### src/rtl/pin_bus_pkg.sv
// Shared constants, bus word type and width helper for the pin bus sampler.
package pin_bus_pkg;

    localparam int DEF_WIDTH       = 4;
    localparam int DEF_SYNC_STAGES = 2;
    localparam int DEF_STABLE_CNT  = 3;
    localparam int DEF_FIFO_DEPTH  = 4;

    typedef logic [DEF_WIDTH-1:0] word_t;

    // Bits needed to hold values 0..max_val; never less than one bit.
    function automatic int cnt_w(input int max_val);
        return (max_val < 2) ? 1 : $clog2(max_val + 1);
    endfunction

endpackage

### src/rtl/pin_bus_sampler_if.sv
// Valid/ready event stream carrying qualified bus words to the controller.
interface pin_bus_sampler_if
    import pin_bus_pkg::*;
#(
    parameter int WIDTH = DEF_WIDTH
);

    logic [WIDTH-1:0] out_data;
    logic             out_valid;
    logic             out_ready;

    modport master (output out_data, output out_valid, input out_ready);
    modport slave  (input out_data, input out_valid, output out_ready);

endinterface

### src/rtl/pin_bus_fifo.sv
// First-word-fall-through event FIFO; head word is driven straight from storage.
module pin_bus_fifo
    import pin_bus_pkg::*;
#(
    parameter int WIDTH = DEF_WIDTH,
    parameter int DEPTH = DEF_FIFO_DEPTH
) (
    input  logic                       clk,
    input  logic                       rstb,
    input  logic                       push,
    input  logic                       pop,
    input  logic [WIDTH-1:0]           din,
    output logic [WIDTH-1:0]           dout,
    output logic                       full,
    output logic                       empty,
    output logic [cnt_w(DEPTH)-1:0]    level
);

    localparam int PW = cnt_w(DEPTH - 1);
    localparam int LW = cnt_w(DEPTH);

    logic [WIDTH-1:0] mem [DEPTH];
    logic [PW-1:0]    wr_ptr;
    logic [PW-1:0]    rd_ptr;
    logic             pop_ok;
    logic             push_ok;

    assign full    = (level == LW'(DEPTH));
    assign empty   = (level == '0);
    assign pop_ok  = pop && !empty;
    // A pop on the same edge frees the slot, so a full FIFO still accepts.
    assign push_ok = push && (!full || pop_ok);
    assign dout    = mem[rd_ptr];

    always_ff @(posedge clk or negedge rstb) begin
        if (!rstb) begin
            for (int i = 0; i < DEPTH; i++) begin
                mem[i] <= '0;
            end
            wr_ptr <= '0;
            rd_ptr <= '0;
            level  <= '0;
        end else begin
            if (push_ok) begin
                mem[wr_ptr] <= din;
                wr_ptr      <= wr_ptr + 1'b1;
            end
            if (pop_ok) begin
                rd_ptr <= rd_ptr + 1'b1;
            end
            if (push_ok && !pop_ok) begin
                level <= level + 1'b1;
            end else if (!push_ok && pop_ok) begin
                level <= level - 1'b1;
            end
        end
    end

endmodule

### src/rtl/pin_bus_sampler.sv
// Synchronizes the lane array bus, filters glitches by word stability and
// queues every qualified word change for the controller.
module pin_bus_sampler
    import pin_bus_pkg::*;
#(
    parameter int WIDTH       = DEF_WIDTH,
    parameter int SYNC_STAGES = DEF_SYNC_STAGES,
    parameter int STABLE_CNT  = DEF_STABLE_CNT,
    parameter int FIFO_DEPTH  = DEF_FIFO_DEPTH
) (
    input  logic                          clk,
    input  logic                          rstb,
    input  logic [WIDTH-1:0]              mid,
    input  logic                          en,
    output logic [WIDTH-1:0]              filt_val,
    output logic [cnt_w(FIFO_DEPTH)-1:0]  level,
    output logic                          overflow,
    input  logic                          clr_ovf,
    pin_bus_sampler_if.master             ob
);

    localparam int CW = cnt_w(STABLE_CNT);
    localparam logic [CW-1:0] STABLE_C = CW'(STABLE_CNT);

    logic [WIDTH-1:0] sync_q [SYNC_STAGES];
    logic [WIDTH-1:0] sync;
    logic [WIDTH-1:0] candidate;
    logic [CW-1:0]    cnt;
    logic             evt;
    logic             push;
    logic             pop;
    logic             drop;
    logic             fifo_full;
    logic             fifo_empty;
    logic [WIDTH-1:0] fifo_dout;

    always_ff @(posedge clk or negedge rstb) begin
        if (!rstb) begin
            for (int i = 0; i < SYNC_STAGES; i++) begin
                sync_q[i] <= '0;
            end
        end else begin
            sync_q[0] <= mid;
            for (int i = 1; i < SYNC_STAGES; i++) begin
                sync_q[i] <= sync_q[i-1];
            end
        end
    end

    assign sync = sync_q[SYNC_STAGES-1];

    // Qualification looks only at registered filter state, never at sync.
    assign evt  = (cnt == STABLE_C) && (candidate != filt_val);
    assign push = evt && en;
    assign pop  = ob.out_valid && ob.out_ready;
    assign drop = push && fifo_full && !pop;

    always_ff @(posedge clk or negedge rstb) begin
        if (!rstb) begin
            candidate <= '0;
            cnt       <= '0;
            filt_val  <= '0;
            overflow  <= 1'b0;
        end else begin
            if (sync != candidate) begin
                candidate <= sync;
                cnt       <= CW'(1);
            end else if (cnt < STABLE_C) begin
                cnt <= cnt + 1'b1;
            end
            if (evt) begin
                filt_val <= candidate;
            end
            if (drop) begin
                overflow <= 1'b1;
            end else if (clr_ovf) begin
                overflow <= 1'b0;
            end
        end
    end

    pin_bus_fifo #(
        .WIDTH (WIDTH),
        .DEPTH (FIFO_DEPTH)
    ) u_fifo (
        .clk   (clk),
        .rstb  (rstb),
        .push  (push),
        .pop   (pop),
        .din   (candidate),
        .dout  (fifo_dout),
        .full  (fifo_full),
        .empty (fifo_empty),
        .level (level)
    );

    assign ob.out_valid = !fifo_empty;
    assign ob.out_data  = fifo_dout;

endmodule

### src/flat_wrapper.sv
// flat-port wrapper written by rule: the top's interface ports become plain ports
module pin_bus_sampler_flat import pin_bus_pkg::*;
#(
    parameter int WIDTH       = DEF_WIDTH,
    parameter int SYNC_STAGES = DEF_SYNC_STAGES,
    parameter int STABLE_CNT  = DEF_STABLE_CNT,
    parameter int FIFO_DEPTH  = DEF_FIFO_DEPTH
)
  (clk, rstb, mid, en, filt_val, level, overflow, clr_ovf, ob_out_data, ob_out_valid, ob_out_ready);
  pin_bus_sampler_if #(.WIDTH(WIDTH)) ob_i ();
  input  logic clk;
  input  logic rstb;
  input  logic [WIDTH-1:0] mid;
  input  logic en;
  output logic [WIDTH-1:0] filt_val;
  output logic [cnt_w(FIFO_DEPTH)-1:0] level;
  output logic overflow;
  input  logic clr_ovf;
  output wire logic [$bits(ob_i.out_data)-1:0] ob_out_data;
  output wire logic [$bits(ob_i.out_valid)-1:0] ob_out_valid;
  input wire logic [$bits(ob_i.out_ready)-1:0] ob_out_ready;
  assign ob_out_data = ob_i.out_data;
  assign ob_out_valid = ob_i.out_valid;
  assign ob_i.out_ready = ob_out_ready;
  pin_bus_sampler #(.WIDTH(WIDTH), .SYNC_STAGES(SYNC_STAGES), .STABLE_CNT(STABLE_CNT), .FIFO_DEPTH(FIFO_DEPTH)) u_core (.clk(clk), .rstb(rstb), .mid(mid), .en(en), .filt_val(filt_val), .level(level), .overflow(overflow), .clr_ovf(clr_ovf), .ob(ob_i));
endmodule
### config.mk
export PLATFORM = asap7
export DESIGN_NAME = pin_bus_sampler_flat
export DESIGN_NICKNAME = d
export VERILOG_FILES = /design/src/rtl/pin_bus_pkg.sv /design/src/rtl/pin_bus_sampler_if.sv /design/src/rtl/pin_bus_fifo.sv /design/src/rtl/pin_bus_sampler.sv /design/src/flat_wrapper.sv
export SDC_FILE = /design/constraint.sdc
export NUM_CORES = 1
export LEC_CHECK = 0
export ABC_AREA = 1
export BUFFER_PORTS_ARGS = -buffer_cell BUFx2_ASAP7_75t_R
export CORE_ASPECT_RATIO = 0.7
export CORE_MARGIN = 2
export CORE_UTILIZATION = 55
export CORNER = TC
export DETAILED_ROUTE_END_ITERATION = 12
export GPL_TIMING_DRIVEN = 0
export PLACE_DENSITY = 0.77
export SYNTH_ARGS = -nofsm -noshare
export SYNTH_HDL_FRONTEND = slang
export SYNTH_HIERARCHICAL = 1
export SYNTH_MINIMUM_KEEP_SIZE = 0
export SYNTH_SLANG_ARGS = --single-unit
### constraint.sdc
# times in ps, capacitances in fF
create_clock -name clk -period 1250 [get_ports clk]
set_input_delay 125 -clock clk [delete_from_list [all_inputs] [get_ports clk]]
set_output_delay 125 -clock clk [all_outputs]
set_load 1 [all_outputs]
## After elaboration in Yosys (flattened, before gate mapping)

Index checks and enable logic that the tools add are counted.

- Bits in registers: 42
- Bits in latches: 0
- Memory bits (writable): 0
- Bits in read-only memories: 0
- Input port bits: 9
- Output and inout port bits: 13
- Memories: 0

- $add $sub $neg: 5
- Multipliers: 0
- Div/mod/pow operators: 0
- Order comparisons: 4
- Equal/unequal tests: 4
- Shifts and indexed selects: 0
- Multiplexer cells: 12
- Bitwise logic cells: 2
- Reductions and logical operators: 20

Operator list:

| operator | count |
|---|---|
| 16-bit bitwise mux | 1 |
| 4-bit two-way mux | 3 |
| 1-bit logical AND | 10 |
| 4-bit binary-select mux with 2-bit select | 1 |
| 4-bit demux with 2-bit select | 1 |
| 4-bit != test | 2 |
| 2-bit by 1-bit adder with 2-bit output, second input constant | 3 |
| 3-bit >= comparator, second input constant | 2 |
| 3-bit two-way mux | 2 |
| 2-bit inverter with 3-bit output | 2 |
| 2-bit nonzero test | 3 |
| 1-bit zero test | 5 |
| 2-bit two-way mux | 2 |
| 3-bit by 1-bit adder with 3-bit output, second input constant | 1 |
| 3-bit equality test, second input constant | 1 |
| 3-bit zero test | 1 |
| 3-bit by 1-bit less-than comparator with 1-bit output, second input constant | 1 |
| 3-bit by 1-bit subtractor with 3-bit output, second input constant | 1 |
| 2-bit equality test, second input constant | 1 |
| 2-bit less-than comparator, second input constant | 1 |
| 1-bit two-way mux | 2 |
| 1-bit logical OR | 1 |

## Depth between registers and ports, before layout

Gate-level depths: netlist of the first run.

- Depth in word-level cells: 10
- Mapped depth: 13
- Mapped depth without buffers: 13

## Modules after synthesis

The synthesis of the first run kept the hierarchy.

By module, submodules not included:

| module | instances | cells an instance | area an instance (µm²) | seq. area each (µm²) |
|---|---|---|---|---|
| pin_bus_fifo | 1 | 132 | 19.056 | 8.719 |
| pin_bus_sampler | 1 | 70 | 11.649 | 7.203 |

## Least setup slack after synthesis of the first run

OpenSTA, ideal clock, no wires.

- Path type: reg2reg
- Start: reg u_core.filt_val[3]
- End: reg u_core.u_fifo.level[1]
- Library setup time: 20.2 ps
- Arrival: 407.4 ps
- Data required time: 1,229.8 ps
- Path slack: 822.4 ps
- Cell stages (with the launch flop): 13
- Path buffers: 0
- Clock period less this slack: 427.6 ps
- Path through: DFFASRHQNx1 > XOR2x1 > NOR2x1 > AOI21x1 > NAND2x2 > INVx2 > INVx1 > AOI21x1 > NAND2x2 > INVx1 > FAx1 > AOI21x1 > NOR2x1

- Cells in the longest elaborated chain, start to end: 7

RTL lines:

| what | line | RTL |
|---|---|---|
| start, declared | pin_bus_sampler.sv:15 | `output logic [WIDTH-1:0] filt_val,` |
| start signal, assigned | pin_bus_sampler.sv:72 | `filt_val <= candidate;` |
| 4-bit != test (*) | pin_bus_sampler.sv:53 | `assign evt = (cnt == STABLE_C) && (candidate != filt_val);` |
| 1-bit logical AND (*) | pin_bus_sampler.sv:53 |  |
| 1-bit logical AND (*) | pin_bus_sampler.sv:54 | `assign push = evt && en;` |
| named net u_core.push | pin_bus_sampler.sv:30 | `logic push;` |
| 1-bit logical AND (*) | pin_bus_fifo.sv:32 | `assign push_ok = push && (!full \|\| pop_ok);` |
| 1-bit zero test | pin_bus_fifo.sv:53 | `end else if (!push_ok && pop_ok) begin` |
| 1-bit logical AND | pin_bus_fifo.sv:53 |  |
| 2-bit nonzero test (no line) | - |  |
| end signal, assigned | pin_bus_fifo.sv:52 | `level <= level + 1'b1;` |
| end signal, assigned | pin_bus_fifo.sv:54 | `level <= level - 1'b1;` |
| end, declared | pin_bus_fifo.sv:16 | `output logic [cnt_w(DEPTH)-1:0] level` |

The timed path passes the listed nets; every way through them passes the cells marked *.
A chain may end at the register's enable or synchronous reset.

## Worst setup path in the final report of the first run

- Start: reg u_core.candidate[3]
- End: reg u_core.u_fifo.level[1]

- Cells in the longest elaborated chain, start to end: 7

RTL lines:

| what | line | RTL |
|---|---|---|
| start, declared | pin_bus_sampler.sv:27 | `logic [WIDTH-1:0] candidate;` |
| start signal, assigned | pin_bus_sampler.sv:66 | `candidate <= sync;` |
| 4-bit != test (*) | pin_bus_sampler.sv:53 |  |
| 1-bit logical AND (*) | pin_bus_sampler.sv:53 |  |
| 1-bit logical AND (*) | pin_bus_sampler.sv:54 |  |
| named net u_core.push | pin_bus_sampler.sv:30 |  |
| 1-bit logical AND (*) | pin_bus_fifo.sv:32 |  |
| 1-bit zero test | pin_bus_fifo.sv:53 |  |
| 1-bit logical AND | pin_bus_fifo.sv:53 |  |
| 2-bit nonzero test (no line) | - |  |

Marks and branches as above.

==> flow_summary.json, run 1 <==
{
  "clock-root-buffer": "BUFx2",
  "stdcell_count": 315,
  "cts_buffers": 5,
  "avgViaCountPerCell": 5.99,
  "cts-resized-gates": 0,
  "hold_end": "u_core/sync[0]",
  "cp-start-kind": "register",
  "final_antenna_net_count": 0,
  "dieArea_sq_um": 133,
  "yosysUniqueCellTypes": 23,
  "gr-total-overflow": 0,
  "min-delay-start": "u_core/sync_q[4]",
  "synth_warnings": 34,
  "end_kind": "register",
  "place.detailed.hpwl_um": 379,
  "cts.sinks": 42,
  "path_clk_slew_ps": 39,
  "setup_viol": 0,
  "die_width_um": 12.9,
  "reg2reg_setup_slack_ps": 775,
  "grt_pass1_wl_um": 798,
  "hold_depth": 1,
  "cap_violations": 0,
  "fin_tns_setup_ps": 0,
  "drtIter0Drc": 54,
  "status": "finished, final reports clean",
  "fillerInstances": 284,
  "rows": 22,
  "leakage_nw": 23.2,
  "h-tree-depth": 2,
  "period_needed_ps": 475,
  "cp.required_ps": 1289,
  "slew_headroom_pct": 39.5,
  "r2r_start": "u_core/candidate[3]",
  "initial_utilization_pct": 58.4,
  "fin_nets": 280,
  "n_antenna_cell": 0,
  "holdWs_ps": 43.7,
  "hold_violations": 0,
  "syn_area_sq_um": 30.7,
  "drcViolationCount": 0,
  "grt_pass1_vias": 1729,
  "drive_above_1_share_pct": 24.7,
  "yosysSeqAreaShare_pct": 51.9,
  "cts_hold_buf": 0,
  "regArea_sq_um": 15.9,
  "min_path_type": "reg2reg",
  "drt_wl_total_um": 480,
  "clockBufferDepth": 2,
  "multi_input_area_sq_um": 12.7,
  "crit_fanout": 9,
  "worst_clock_skew_ps": 5.27,
  "reg2regPathDepth": 12,
  "max-vdd-ir-drop_mv": 1.36,
  "area_growth_pct": 17.6,
  "placed_cells": 307,
  "min_period_over_period_pct": 38.0,
  "syn_area_per_cell_sq_um": 0.152,
  "worst_pin_slew_ps": 194,
  "cp.arrival_ps": 514,
  "die_h_um": 10.3,
  "gp_congestion": 0.525,
  "r2r_end": "u_core/u_fifo/level[1]",
  "vias": 1886,
  "fmax_mhz": 2110,
  "port_buffers": 21,
  "synth-seq-cells": 42,
  "power_density_nw_per_um2": 4080,
  "first_pass_iters": 3,
  "critPathKind": "reg2reg",
  "syn_inst": 202,
  "grt_start_max_net_pins": 43,
  "coreArea_sq_um": 52.6,
  "clkLatencyLatePin_ps": 55,
  "wl_per_cell_um": 1.52,
  "slew_viol_final": 0,
  "tritoncts": "built",
  "power_w": 0.000147,
  "pin_count": 22,
  "cts_setup_buffers": 0,
  "grtUsageTotal_pct": 4.76,
  "rsz0062_at_grt": "no"
}
flip-flops by register name (all words and copies together) (netlist names):
signal                count
u_core/sync               4
u_core/u_fifo/level       3
u_core/cnt                2
u_core/u_fifo/mem        16
u_core/overflow           1
u_core/candidate          4
u_core/u_fifo/wr_ptr      2
u_core/u_fifo/rd_ptr      2
u_core/sync_q             4
u_core/filt_val           4
critical path, cell delays in order, from the launching register on:
cell	delay [ps]
DFFASRHQNx1	77
XOR2x1	31
NOR2x1	17
AOI21x1	52
NAND2x2	24
INVx2	17
INVx1	19
AOI21x1	64
NAND2x2	27
INVx1	21
FAx1	74
AOI21x1	18
NOR2x1	13
cells in the final DEF (no fill, tap or decap), drive strengths merged:
master     instances
AND3               1
OA21              13
NAND3              3
AND2               3
TIEHI             42
AND4               1
XNOR2              4
AOI21              5
FA                 1
XOR2               9
DFFASRHQN         42
NAND2             30
BUF               31
OR2                1
OR3                2
INV               41
AO21              18
NOR2               8
OAI21             16
how the worst max path moves through the flow:
| stage | start | endpoint | slack, ps | cells after the start |
|---|---|---|---|---|
| floorplan | u_core/filt_val[3] | u_core/u_fifo/level[1] | 822 | 12 |
| global placement | u_core/filt_val[3] | u_core/u_fifo/level[1] | 792 | 12 |
| detailed placement | u_core/filt_val[2] | u_core/u_fifo/level[2] | 785 | 13 |
| CTS | u_core/filt_val[2] | u_core/u_fifo/level[1] | 779 | 12 |
| global route | u_core/filt_val[2] | u_core/u_fifo/level[2] | 758 | 13 |
| finish | u_core/candidate[3] | u_core/u_fifo/level[1] | 775 | 12 |
power breakdown:
part,internal (W),switching [W]
sequential,0.0000498,0.00000983
combinational,0.0000309,0.0000331
clock,0.0000105,0.0000133
area by class of cell:
class / instances / share of cell area [%]
plain buffers: 3 / 0.606
well taps: 44 / 3.55
multi-input cells: 115 / 35.2
clock buffers: 7 / 2.06
clock inverters: 1 / 0.242
tie cells: 42 / 5.09
repair buffers: 21 / 4.24
flip-flops and latches: 42 / 44.1
inverters: 40 / 4.93
Yosys cell counts:
library cell	number	share of area, %
NAND2x2	7	3.3
NOR2x2	1	0.47
AND4x1	1	0.33
AOI21x1	5	1.9
AND3x1	1	0.28
NOR2x1	7	2.0
AND2x2	3	0.85
AO21x1	18	5.1
FAx1	1	0.66
TIEHIx1	2	0.28
DFFASRHQNx1	42	52
NAND2x1	23	6.6
OAI21x1	16	6.1
XOR2x1	5	2.8
XOR2x2	4	2.1
OA21x2	13	4.3
XNOR2x2	4	2.1
INVx1	38	5.4
OR3x1	2	0.57
INVx2	2	0.38
BUFx2	3	0.71
OR2x2	1	0.28
NAND3x1	3	1.6
stage by stage:
stage | utilization [%] | area (sq um) | setup WS, ps
finish | 68.6 | 36.1 | 775
global route | 68.6 | 36.1 | 758
CTS | 68.6 | 36.1 | 779
detailed placement | 67.0 | 35.3 | 785
global placement | 67.0 | 35.3 | 792
floorplan | - | 32.5 | 822
per-layer routing:
layer  up-vias  global-route usage [%]  part of all wire (%)  routed length [um]
M3         112                    8.62                    47                 224
M4          20                    1.92                    12                  57
M1         705                       -                     -                   -
M2        1049                    11.4                    39                 186
M7           -                       0                     0                   0
M5           0                    1.44                   2.5                  12
M6           0                       0                     0                   0
cells by family (layout without fill, tap and decap cells):
| family | after synthesis | after routing | share of synthesized area, % |
|---|---|---|---|
| XOR/XNOR | 13 | 13 | 7.03 |
| AND/OR/NAND/NOR | 49 | 49 | 16.2 |
| adder cells (fa/ha/maj) | 1 | 1 | 0.665 |
| AO/OA/AOI/OAI | 52 | 52 | 17.4 |
| buffers and inverters | 43 | 72 | 6.51 |
| flip-flops | 42 | 42 | 51.9 |
| other | 2 | 42 | 0.285 |
Power figures use the tool's default switching activity.
==> run 2, diff against run 1 <==
clock period = 440 ps   (was 1250 ps; I/O delays follow)
==> flow_summary.json, run 2 (synthesis results as in run 1) <==
{
  "status": "finished, final reports clean",
  "cpMostUsedCell": "AOI21x1",
  "cp.required_ps": 479,
  "n_antenna_cell": 0,
  "seq_power_share_pct": 39.7,
  "min_path_type": "in2reg",
  "clkPwrFrac_pct": 16.0,
  "drt_wl_total_um": 494,
  "die_h_um": 10.3,
  "die_width_um": 12.9,
  "path_clk_slew_ps": 40,
  "wl_per_cell_um": 1.50,
  "grt_pass1_wl_um": 807,
  "h-tree-depth": 2,
  "path_cells": "XOR2x1, NOR2x1, AOI21x1, NAND2x2, INVx2, INVx1, AOI21x1, NAND2x2, INVx1, FAx1, OR3x1, AOI21x1, NOR2x1",
  "clock-root-buffer": "BUFx2",
  "gp_congestion": 0.525,
  "multi_input_area_sq_um": 12.7,
  "power_w": 0.000425,
  "drcViolationCount": 0,
  "final_antenna_net_count": 0,
  "p_int_w": 0.000263,
  "p_sw_share_pct": 38.0,
  "p_switching_w": 0.000161,
  "cts_buffers": 5,
  "drtIter0Drc": 51,
  "min_period_over_period_pct": 90.9,
  "worst_pin_slew_ps": 192,
  "largest-register": "u_core/u_fifo/mem",
  "dieArea_sq_um": 133,
  "critPathKind": "reg2reg",
  "tritoncts": "built",
  "power_density_nw_per_um2": 11400,
  "max-vdd-ir-drop_mv": 4.09,
  "rows": 22,
  "cts-resized-gates": 0,
  "gr-total-overflow": 0,
  "crit_fanout": 5,
  "slew_headroom_pct": 40.1,
  "drive_above_1_share_pct": 28.7,
  "fillerInstances": 288,
  "initial_utilization_pct": 58.4,
  "grt_start_max_net_pins": 43,
  "rsz0062_at_grt": "no",
  "grtUsageTotal_pct": 4.81,
  "avgViaCountPerCell": 5.86,
  "cp.arrival_ps": 439,
  "holdWs_ps": 5.29,
  "end_kind": "register",
  "vias": 1933,
  "clockBufferDepth": 2,
  "setup_viol": 0,
  "cts.sinks": 42,
  "area_growth_pct": 21.5,
  "largest_reg_flops": 16,
  "cp-start-kind": "register",
  "fmax_mhz": 2500,
  "worst_clock_skew_ps": 5.00,
  "pin_count": 22,
  "clkLatencyLatePin_ps": 55,
  "coreArea_sq_um": 52.6,
  "critical-path-max-stage-delay_ps": 80,
  "fin_nets": 295,
  "regArea_sq_um": 15.9,
  "period_needed_ps": 400,
  "mostFrequentLayoutCells": "DFFASRHQNx1 (42), TIEHIx1 (42), INVx1 (38)",
  "slew_viol_final": 0,
  "grt_pass1_vias": 1779,
  "crit_slowest_cell": "DFFASRHQNx1",
  "place.detailed.hpwl_um": 379,
  "cap_violations": 0,
  "port_buffers": 21,
  "comb_power_share_pct": 44.4,
  "leakage_nw": 24.9,
  "hold_violations": 0,
  "first_pass_iters": 3
}
==> run 2: stage by stage <==
step / std cells / setup TNS (ps) / setup slack [ps] / util, % / instance area [sq um]
after floorplan: 242 / 0 / 12.4 / - / 32.5
after global placement: 307 / -33.2 / -18.2 / 67.0 / 35.3
after detailed placement: 307 / -47.7 / -24.7 / 67.0 / 35.3
after CTS: 324 / 0 / 16.3 / 69.9 / 36.8
after global routing: 330 / 0 / 25.1 / 70.9 / 37.3
final: 330 / 0 / 40.2 / 70.9 / 37.3
==> run 2: critical path: cells and delay by family (launching register included) <==
family	cells	cell delay, ps
compound gates	3	59
xor+xnor	1	34
fa+ha+maj	1	51
buf+inv	3	52
flops	1	80
simple gates	5	104
==> run 2: final cells by class <==
class,instances,share of cell area [%]
buffer,3,0.586
multi-input combinational,115,34.1
tie,42,4.93
timing repair buffer,36,7.31
clock buffer,7,1.99
sequential,42,42.7
inverter,40,4.77
clock inverter,1,0.235
tap,44,3.44
==> run 2: power groups by stage <==
stage	clock network, W	registers, W	logic (W)
2_1_floorplan	0	0.000170	0.000148
3_3_place_gp	0	0.000173	0.000181
3_5_place_dp	0	0.000173	0.000183
4_1_cts	0.0000678	0.000170	0.000185
5_1_grt	0.0000710	0.000170	0.000199
6_report	0.0000679	0.000168	0.000188
==> run 2: metal layers <==
layer  global-route usage [%]  vias up  wire, um
M4                       1.98       20        56
M1                          -      736         -
M3                       8.64      108       227
M5                       1.64        0        16
M6                          0        0         0
M7                          0        -         0
M2                       11.4     1069       194
==> run 2: what timing repair did <==
item | CTS | global route
endpoints found under the hold margin | 4 | 0
setup buffers | 1 | 6
pin swaps | 0 | 2
setup endpoints to repair | 2 | 1
hold buffers | 8 | 0
==> run 2: worst paths after layout <==
kind / endpoint / slack, ps / cells past startpoint / start
max in group asynchronous: u_core/candidate[2] / 381 / 1 / rstb
min reg2reg: u_core/sync[0] / 44 / 1 / u_core/sync_q[4]
min in group asynchronous: u_core/filt_val[2] / 14 / 1 / rstb
max: u_core/u_fifo/level[2] / 40 / 13 / u_core/filt_val[1]
max reg2reg: u_core/u_fifo/level[2] / 40 / 13 / u_core/filt_val[1]
min: u_core/overflow / 5 / 3 / clr_ovf
==> run 3, diff against run 2 <==
ABC_AREA = not set   (was 1)
==> flow_summary.json, run 3 <==
{
  "cts.sinks": 42,
  "gr-total-overflow": 0,
  "slew_viol_final": 0,
  "synth_top_area_cell": "DFFASRHQNx1",
  "cts_buffers": 5,
  "syn_area_sq_um": 30.8,
  "cts_setup_buffers": 0,
  "min-delay-start": "clr_ovf",
  "synth-async-reset-ratio_pct": 100,
  "synth-seq-cells": 42,
  "synth_ff_type": "DFFASRHQNx1",
  "grt_pass1_vias": 1866,
  "grtUsageTotal_pct": 4.63,
  "crit_start": "u_core/u_fifo/level[0]",
  "clockBufferDepth": 2,
  "yosysSeqAreaShare_pct": 51.7,
  "h-tree-depth": 2,
  "clkLatencyLatePin_ps": 54,
  "initial_utilization_pct": 58.6,
  "leakage_nw": 24.4,
  "cp-start-kind": "register",
  "worst_pin_slew_ps": 182,
  "largest_reg_flops": 16,
  "grt_pass1_wl_um": 828,
  "cp.arrival_ps": 467,
  "drcViolationCount": 0,
  "rsz0062_at_grt": "no",
  "wl_per_cell_um": 1.50,
  "regArea_sq_um": 15.9,
  "reg2regPathDepth": 11,
  "netlist.area_leader.share_pct": 51.7,
  "clock-root-buffer": "BUFx2",
  "rows": 22,
  "die_h_um": 10.3,
  "avgViaCountPerCell": 6.02,
  "synthTopCellsByArea": "DFFASRHQNx1 (52%), NAND2x1 (7.7%), OA21x2 (7.0%), XOR2x2 (5.2%), INVx1 (5.1%)",
  "die_width_um": 12.9,
  "final_antenna_net_count": 0,
  "fin_tns_setup_ps": 0,
  "max-vdd-ir-drop_mv": 4.12,
  "drive_above_1_share_pct": 35.0,
  "n_antenna_cell": 0,
  "cap_violations": 0,
  "worst_clock_skew_ps": 4.70,
  "mostFrequentLayoutCells": "DFFASRHQNx1 (42), TIEHIx1 (42), BUFx2 (36), INVx1 (36), NAND2x1 (27)",
  "synth_most_common_cell": "DFFASRHQNx1",
  "slew_headroom_pct": 43.3,
  "critPathKind": "reg2reg",
  "r2r_end": "u_core/u_fifo/level[2]",
  "min_period_over_period_pct": 93.6,
  "yosysUniqueCellTypes": 27,
  "hold_violations": 0,
  "m2_length_um": 194,
  "synth_warnings": 34,
  "coreArea_sq_um": 52.6,
  "power_density_nw_per_um2": 11800,
  "dieArea_sq_um": 133,
  "cts-resized-gates": 0,
  "drt_wl_total_um": 491,
  "area_growth_pct": 18.9,
  "synthTopCellsByCount": "DFFASRHQNx1 (42), INVx1 (36), NAND2x1 (27), OA21x2 (21), XOR2x2 (10)",
  "end_kind": "register",
  "m3_wirelength_um": 229,
  "fillerInstances": 296,
  "vias": 1970,
  "multi_input_area_sq_um": 12.5,
  "reg2reg_setup_slack_ps": 28,
  "first_pass_iters": 3,
  "crit_fanout": 9,
  "tritoncts": "built",
  "place.detailed.hpwl_um": 383,
  "port_buffers": 21,
  "syn_inst": 206,
  "status": "finished, final reports clean",
  "path_clk_slew_ps": 38,
  "largest-register": "u_core/u_fifo/mem",
  "stdcell_count": 327,
  "placed_cells": 311,
  "cts_hold_buf": 8,
  "fin_nets": 292,
  "r2r_start": "u_core/u_fifo/level[0]",
  "drtIter0Drc": 73,
  "fmax_mhz": 2430,
  "grt_start_max_net_pins": 43,
  "hold_depth": 3,
  "gp_congestion": 0.524,
  "pin_count": 22,
  "period_needed_ps": 412,
  "syn_area_per_cell_sq_um": 0.150,
  "hold_end": "u_core/overflow",
  "cp.required_ps": 495,
  "min_path_type": "in2reg",
  "routed-wl-m4_um": 58,
  "setup_viol": 0
}
## run 3: changes by cell type after synthesis, moves of 3 or more
cell,before,now
OAI21x1,16,1
AO21x1,18,9
OA21x2,13,21
OA211x2,0,7
AND3x1,1,7
NAND2x2,7,1
XOR2x2,4,10
XOR2x1,5,0
AO21x2,0,4
NAND2x1,23,27
AOI21x1,5,2
BUFx3,0,3
NAND3x1,3,0
## run 3: cells by family after synthesis
group / synth area share [%]
simple gates: 16.2
compound gates: 17.1
buf+inv: 7.38
flops: 51.7
xor+xnor: 6.76
other cells: 0.284
fa+ha+maj: 0.662
## run 3: worst max-delay path by stage
stage / slack [ps] / cells after the start / endpoint
2_1_floorplan: 53 / 11 / u_core/u_fifo/level[2]
3_3_place_gp: 37 / 11 / u_core/u_fifo/level[2]
3_5_place_dp: 33 / 11 / u_core/u_fifo/level[2]
4_1_cts: 30 / 11 / u_core/u_fifo/level[2]
5_1_grt: 18 / 11 / u_core/u_fifo/level[1]
6_report: 28 / 11 / u_core/u_fifo/level[2]
## run 3: layer usage
layer / up-vias / track usage [%] / part of all wire (%)
M6: 0 / 0 / 0
M2: 1094 / 10.7 / 40
M4: 14 / 2.34 / 12
M1: 758 / - / -
M5: 0 / 1.05 / 1.8
M3: 104 / 8.65 / 47
M7: - / 0 / 0
## run 3: layout make-up
class | instances | area share, %
plain buffers | 7 | 1.91
clock buffers | 6 | 1.47
clock inverters | 2 | 0.398
inverters | 36 | 4.30
multi-input cells | 119 | 34.2
flip-flops and latches | 42 | 43.4
well taps | 44 | 3.50
tie cells | 42 | 5.01
repair buffers | 29 | 5.77
## run 3: power by group
group / internal [W] / switching [W] / total [W]
Sequential: 0.000143 / 0.0000295 / 0.000172
Combinational: 0.000111 / 0.0000890 / 0.000200
Clock: 0.0000211 / 0.0000372 / 0.0000583
## run 3: critical path, stage by stage (launching register included)
cell         delay (ps)
DFFASRHQNx1          95
AND3x1               49
INVx1                16
AND2x2               23
BUFx6f               21
INVx1                15
OR2x2                25
AND3x1               29
FAx1                 26
OR3x1                42
OA211x2              38
AO221x1              32
## run 3: per-stage QoR
| step | utilization, % | setup WS [ps] | total power, W | hold slack [ps] | cell area [sq um] |
|---|---|---|---|---|---|
| 5_1_grt | 69.7 | 17.7 | 0.000447 | 2.58 | 36.7 |
| 3_5_place_dp | 67.3 | 33.1 | 0.000377 | 47.2 | 35.4 |
| 6_report | 69.7 | 28.2 | 0.000431 | 5.33 | 36.7 |
| 2_1_floorplan | - | 53.1 | 0.000333 | 22.8 | 32.6 |
| 4_1_cts | 69.7 | 30.0 | 0.000434 | 3.59 | 36.7 |
| 3_3_place_gp | 67.3 | 37.3 | 0.000374 | 46.8 | 35.4 |
